==> src/rtl/vend_ctrl.sv <==
// Coin-operated vending controller: credits 0.5/1-yuan coins, vends or refunds, holds the result display.
// Optional inactivity refund in COLLECT is built when VEND_TIMEOUT_EN is defined.
module vend_ctrl #(
    parameter int unsigned PRICE          = 5,
    parameter int unsigned MAX_BAL        = 20,
    parameter int unsigned HOLD_CYCLES    = 100_000_000,
    parameter int unsigned TIMEOUT_CYCLES = 1_500_000_000
) (
    input  logic       clk,
    input  logic       rst_n,
    input  logic       coin_5j,
    input  logic       coin_1y,
    input  logic       sel_btn,
    input  logic       cancel_btn,
    output logic [1:0] status,
    output logic [4:0] balance,
    output logic [4:0] change_out,
    output logic       dispense,
    output logic       coin_reject
);

    localparam int unsigned BAL_W  = 5;
    localparam int unsigned SUM_W  = 6;
    localparam int unsigned HOLD_W = (HOLD_CYCLES > 1) ? $clog2(HOLD_CYCLES) : 1;

    // Encoding doubles as the status code driven to the LED stage.
    typedef enum logic [1:0] {
        S_IDLE     = 2'b00,
        S_COLLECT  = 2'b10,
        S_REFUND   = 2'b01,
        S_DISPENSE = 2'b11
    } state_e;

    state_e              state_q, state_d;
    logic [BAL_W-1:0]    balance_q, balance_d;
    logic [BAL_W-1:0]    change_q, change_d;
    logic                dispense_q, dispense_d;
    logic                reject_q, reject_d;
    logic [HOLD_W-1:0]   hold_q, hold_d;

    logic [1:0]          coin_val;
    logic                coin_any;
    logic                coin_ok;
    logic                holding;
    logic                hold_done;
    logic [SUM_W-1:0]    sum;
    logic [SUM_W-1:0]    credit;

`ifdef VEND_TIMEOUT_EN
    localparam int unsigned TMO_W = (TIMEOUT_CYCLES > 1) ? $clog2(TIMEOUT_CYCLES) : 1;
    logic [TMO_W-1:0]    tmo_q, tmo_d;
    logic                activity;
    assign activity = coin_any | sel_btn | cancel_btn;
`else
    logic unused_tmo;
    assign unused_tmo = ^32'(TIMEOUT_CYCLES);
`endif

    // Simultaneous coins add up (1 + 2 = 3); sum is one bit wider than balance so it never wraps.
    assign coin_val  = {coin_1y, coin_5j};
    assign coin_any  = |coin_val;
    assign sum       = SUM_W'(balance_q) + SUM_W'(coin_val);
    assign coin_ok   = coin_any && (sum <= SUM_W'(MAX_BAL));
    assign credit    = coin_ok ? sum : SUM_W'(balance_q);
    assign holding   = (state_q == S_DISPENSE) || (state_q == S_REFUND);
    assign hold_done = (hold_q == HOLD_W'(HOLD_CYCLES - 1));

    always_ff @(posedge clk or negedge rst_n) begin
        if (!rst_n) begin
            state_q    <= S_IDLE;
            balance_q  <= '0;
            change_q   <= '0;
            dispense_q <= 1'b0;
            reject_q   <= 1'b0;
            hold_q     <= '0;
`ifdef VEND_TIMEOUT_EN
            tmo_q      <= '0;
`endif
        end else begin
            state_q    <= state_d;
            balance_q  <= balance_d;
            change_q   <= change_d;
            dispense_q <= dispense_d;
            reject_q   <= reject_d;
            hold_q     <= hold_d;
`ifdef VEND_TIMEOUT_EN
            tmo_q      <= tmo_d;
`endif
        end
    end

    // Coins are credited before buttons are evaluated; cancel outranks select.
    always_comb begin
        state_d    = state_q;
        balance_d  = balance_q;
        change_d   = change_q;
        dispense_d = 1'b0;
        reject_d   = coin_any && (holding || !coin_ok);
        hold_d     = '0;
`ifdef VEND_TIMEOUT_EN
        tmo_d      = '0;
`endif
        unique case (state_q)
            S_IDLE: begin
                balance_d = BAL_W'(credit);
                if (coin_ok) begin
                    state_d = S_COLLECT;
                end
            end
            S_COLLECT: begin
                balance_d = BAL_W'(credit);
                if (cancel_btn) begin
                    state_d   = S_REFUND;
                    change_d  = BAL_W'(credit);
                    balance_d = '0;
                end else if (sel_btn && (credit >= SUM_W'(PRICE))) begin
                    state_d    = S_DISPENSE;
                    dispense_d = 1'b1;
                    change_d   = BAL_W'(credit - SUM_W'(PRICE));
                    balance_d  = '0;
                end
`ifdef VEND_TIMEOUT_EN
                else if (!activity) begin
                    if (tmo_q == TMO_W'(TIMEOUT_CYCLES - 1)) begin
                        state_d   = S_REFUND;
                        change_d  = balance_q;
                        balance_d = '0;
                    end else begin
                        tmo_d = tmo_q + TMO_W'(1);
                    end
                end
`endif
            end
            S_DISPENSE, S_REFUND: begin
                if (hold_done) begin
                    state_d  = S_IDLE;
                    change_d = '0;
                end else begin
                    hold_d = hold_q + HOLD_W'(1);
                end
            end
            default: state_d = S_IDLE;
        endcase
    end

    assign status      = state_q;
    assign balance     = balance_q;
    assign change_out  = change_q;
    assign dispense    = dispense_q;
    assign coin_reject = reject_q;

endmodule

==> config.mk <==
export PLATFORM = asap7
export DESIGN_NAME = vend_ctrl
export DESIGN_NICKNAME = d
export VERILOG_FILES = /design/src/rtl/vend_ctrl.sv
export SDC_FILE = /design/constraint.sdc
export NUM_CORES = 1
export LEC_CHECK = 0
export ABC_CLOCK_PERIOD_IN_PS = 1080
export BUFFER_PORTS_ARGS = -buffer_cell BUFx2_ASAP7_75t_R
export CAP_MARGIN = 20
export CORE_MARGIN = 1.5
export CORE_UTILIZATION = 54
export CORNER = WC
export CTS_CLUSTER_DIAMETER = 40
export DETAILED_ROUTE_END_ITERATION = 8
export PLACE_DENSITY_LB_ADDON = 0.3
export SETUP_SLACK_MARGIN = 40.0
export SKIP_CTS_REPAIR_TIMING = 1
export SLEW_MARGIN = 5
export SYNTH_ARGS = -nofsm -noshare
export SYNTH_HDL_FRONTEND = slang
export SYNTH_SLANG_ARGS = --single-unit
==> constraint.sdc <==
# times in ps, capacitances in fF
create_clock -name clk -period 1080 [get_ports clk]
set_clock_uncertainty 15 [all_clocks]
set_input_delay 324 -clock clk [delete_from_list [all_inputs] [get_ports clk]]
set_output_delay 324 -clock clk [all_outputs]
set_load 0.5 [all_outputs]
# Yosys cells after proc, flatten, opt, wreduce, memory -nomap -nowiden
# Index checks and enable logic that the tools add are counted.
# op_classes
addsub	3
magnitude_cmp	2
n_eq_ne	7
mux	18
n_reduce_logical	13
# op_table
operator	n
27-bit two-way mux	2
27-bit by 1-bit adder with 27-bit output, second input constant	1
27-bit == test, second input constant	1
5-bit two-way mux	5
5-bit one-hot mux with 2 select lines	2
2-bit two-way mux	4
5-bit by 2-bit adder with 6-bit output	1
6-bit by 3-bit greater-or-equal comparator with 1-bit output, second input constant	1
6-bit by 5-bit <= comparator with 1-bit output, second input constant	1
6-bit two-way mux	1
2-bit one-hot mux with 3 select lines	1
3-bit AND reduction	2
5-bit by 3-bit subtractor with 5-bit output, second input constant	1
2-bit == test, second input constant	2
2-bit inequality test, second input constant	2
2-bit nonzero test	2
2-bit OR reduction	2
1-bit logical AND	3
1-bit two-way mux	3
3-bit inequality test, second input constant	1
2-bit by 1-bit == test with 1-bit output, second input constant	1
2-bit logical NOT	1
1-bit logical OR	2
1-bit logical NOT	1
# word_totals
ff_bits	41
input_bits	6
out_inout_bits	14

# Logic depth before layout (Yosys ltp)
# logic_depth
word_depth	9
mapped_depth	11

# Least setup slack after synthesis
# No wires, ideal clock.
# synth_path
path_kind	input to register
start	in coin_5j
end	reg change_q[4] (netlist: change_out[4])
setup_ps	11.2
arrival_time_ps	860.0
required_ps	1053.8
setup_slack_ps	193.8
path_stages	10
cell_sequence	AND2x2 FAx1 OA211x2 AO21x1 AOI21x1 AO21x1 AND5x1 NOR2x1 AO32x1 BUFx2
# synth_between
elab_chain_len	8
# synth_lines
element	line_no	source
start, declared	11	input logic coin_5j,
5-bit by 2-bit adder with 6-bit output	62	assign sum = SUM_W'(balance_q) + SUM_W'(coin_val);
6-bit by 5-bit <= comparator with 1-bit output	63	assign coin_ok = coin_any && (sum <= SUM_W'(MAX_BAL));
1-bit logical AND	63	
6-bit two-way mux (*)	64	assign credit = coin_ok ? sum : SUM_W'(balance_q);
5-bit by 3-bit subtractor with 5-bit output / 6-bit by 3-bit greater-or-equal comparator with 1-bit output (equally long branches)	119, 116	
5-bit two-way mux / 1-bit logical AND (equally long branches)	116	end else if (sel_btn && (credit >= SUM_W'(PRICE))) begin
5-bit two-way mux / 3-bit inequality test (equally long branches)	--	
5-bit one-hot mux with 2 select lines / 3-bit AND reduction (equally long branches)	--	
end signal, assigned	82	change_q <= change_d;
end, declared	36	logic [BAL_W-1:0] change_q, change_d;
# Mark *: on every way between the ends. The rest lies on a longest branch, timed or not. The select of a mux whose other input is x is not followed.
# A chain may end at the register's enable or synchronous reset.

# Final worst setup path
# Ends and elaborated chain as after synthesis.

==> out/results.tsv <==
metric	value	unit
max-cap violation count	0	
CTS sink count	41	
Routed Antenna Nets	0	
core area	58.8	um^2
Main synth FF type	DFFASRHQNx1	
worst slew pin tran	157	ps
CTS H-Tree Depth	2	
vias	2168	
critical path's largest stage delay	125	ps
register area share after synthesis	47.1	%
first-pass GRT wire length	902	um
fillers	323	
setup slack on the worst flop-to-flop path	346	ps
synthesized-area fraction occupied by adder cells	0.618	%
detailed-route wire length	544	um
synthesis warning total	1	
post-synthesis async set-or-reset flop share	100	%
most frequent cells in the layout	DFFASRHQNx1 (41), TIEHIx1 (41), BUFx2 (26)	
max_slew headroom	51.1	%
cell mode on critical path	AO21x1	
Min-Delay Path Class	reg -> reg	
Worst Path Arrival	928	ps
pre-CTS setup slack	130	ps
RSZ-0062 raised after global routing	false	
DR vias/cell	6.41	
Inserted Diodes	0	
Final Max Tran Viols	0	
PortBufs	19	
syn avg cell area	0.149	um^2
slowest stage cell, crit path	FAx1	
Critical Path Fanout Max	5	
status	completed	
Hold Violations, Final	0	
simple-gate share of the synthesized area	25.2	%
dpl hpwl	414	um
worst path cell trace	BUFx2 > AND2x2 > FAx1 > OA211x2 > AO21x1 > AOI21x1 > AO21x1 > AND5x1 > NOR2x1 > AO32x1	
Initial Utilization	56.2	%
Tcrit/Tclk final	80.2	%
Leak	394	nW
Synth cell types	30	
Worst-path clk slew	59	ps
Rows	28	
f_max	1150	MHz
final setup margin	214	ps
WL/cell	1.61	um
Pwr Density	1180	nW/um^2
crit path launch type	input port	
largest family of logic cells by synthesized area	simple AND/OR/NAND/NOR gates	
Worst-Skew Late Latency	81	ps
Tot GR Track Use	6.09	%
Final Setup Violations	0	
Clock Tree Buf Depth	2	
Synth-to-Final Area Change	15.5	%
Mapped Cells	222	
XOR/XNOR Fraction of Synth Area	7.28	%
clock root buffer	BUFx2	
delay-heaviest family, CP	compound AO/OA/AOI/OAI gates	
starting DRC count in detailed routing	45	
Initial DRT Pass Iterations	4	
Setup crit end kind	flop	
DR DRC count	0	
total negative slack	0	ps
die area	117	um^2
vias in the first global route	1973	
CTS Buf Count	5	
fin nets	288	
Max IR drop VDD	0.596	mV
Worst Path Buf+Inv	1	
CTS tree	built	
Req. time, crit path	1142	ps
pin count of the biggest net entering global routing	25	
#FFs+latches synth	41	
grt total ovfl	0	
fraction of the mapped netlist area in compound gates	15.0	%
worst setup path class	in -> reg	
I/O pin total	20	
mapped cell area	33.0	um^2
overall die height	10.8	um
minimum clock period	866	ps
layout cell share with drive strength beyond 1	27.0	%
Final GP Congestion	0.535	
die extent in x	10.8	um
==> power by group <==
group / total [mW] / switching (mW) / internal [mW]
Clock: 0.0218 / 0.0116 / 0.0102
Combinational: 0.00344 / 0.00237 / 0.000769
Sequential: 0.0199 / 0.0000120 / 0.0198
==> layer usage <==
metal	up-vias	global-route usage (%)	wire length, um
M1	830	-	-
M2	1191	13.8	200
M3	132	12.1	271
M4	15	2.23	60
M5	0	1.47	12
M6	0	0	0
M7	-	0	0
==> registers in the layout, indices dropped and copies added, names as in the netlist <==
register	cells
coin_reject	1
balance	5
hold_q	27
change_out	5
dispense	1
status	2
==> final cells by class <==
| cell class | instances | area, um^2 | share of cell area (%) |
|---|---|---|---|
| sequential | 41 | 15.5 | 40.7 |
| tap | 56 | 1.63 | 4.28 |
| timing repair buffer | 21 | 1.53 | 4.01 |
| tie | 41 | 1.79 | 4.70 |
| multi-input combinational | 150 | 15.9 | 41.6 |
| clock inverter | 1 | 0.0875 | 0.229 |
| inverter | 21 | 0.919 | 2.41 |
| clock buffer | 7 | 0.773 | 2.03 |
==> kinds of logic after synthesis <==
| logic type | Yosys count |
|---|---|
| and+or+nand+nor | 91 |
| AOI/OAI and AO/OA | 43 |
| DFF | 41 |
| buffers and inverters | 30 |
| xor gates and xnor gates | 15 |
| adders and majority gates | 1 |
| other | 1 |
==> metrics by stage <==
| stage | area (um^2) | utilization, % | total power [mW] | instances | hold WS (ps) |
|---|---|---|---|---|---|
| after detailed placement | 37.3 | 63.4 | 0.0240 | 330 | 85.4 |
| after global routing | 38.1 | 64.9 | 0.0466 | 338 | 84.9 |
| after CTS | 38.1 | 64.9 | 0.0454 | 338 | 84.1 |
| final | 38.1 | 64.9 | 0.0452 | 338 | 84.3 |
| after global placement | 37.3 | 63.4 | 0.0240 | 330 | 85.3 |
| after floorplan | 34.8 | - | 0.0227 | 262 | 82.7 |
==> synth_stat cells, types with 2 or more instances <==
| cell | count | area share [%] |
|---|---|---|
| AND2x2 | 10 | 2.6 |
| AND3x1 | 21 | 5.6 |
| AO21x1 | 13 | 3.4 |
| AO32x1 | 5 | 1.8 |
| AOI21x1 | 5 | 1.8 |
| AOI22x1 | 2 | 0.88 |
| BUFx2 | 9 | 2.0 |
| DFFASRHQNx1 | 41 | 47 |
| INVx1 | 21 | 2.8 |
| NAND2x1 | 20 | 5.3 |
| NOR2x1 | 3 | 0.79 |
| OA211x2 | 2 | 0.71 |
| OA21x2 | 3 | 0.93 |
| OAI21x1 | 9 | 3.2 |
| OR2x2 | 13 | 3.4 |
| OR3x1 | 12 | 3.2 |
| OR4x1 | 4 | 1.2 |
| OR5x1 | 4 | 1.4 |
| XNOR2x2 | 6 | 2.9 |
| XOR2x2 | 9 | 4.4 |
==> tightest hold or removal path: stages, from the launching register on <==
cell and delay (ps):
DFFASRHQNx1 87, INVx1 16, AO32x1 30
==> worst paths after layout <==
check,endpoint,cells past startpoint,from
min in group asynchronous,balance[1],1,rst_n
worst min register to register,change_out[4],2,change_out[4]
max in group asynchronous,hold_q[8],2,rst_n
worst max-delay path,change_out[4],10,coin_5j
worst min-delay path,change_out[4],2,change_out[4]
worst max register to register,change_out[4],10,balance[0]
Note: power is estimated with default switching activity, not from simulation.
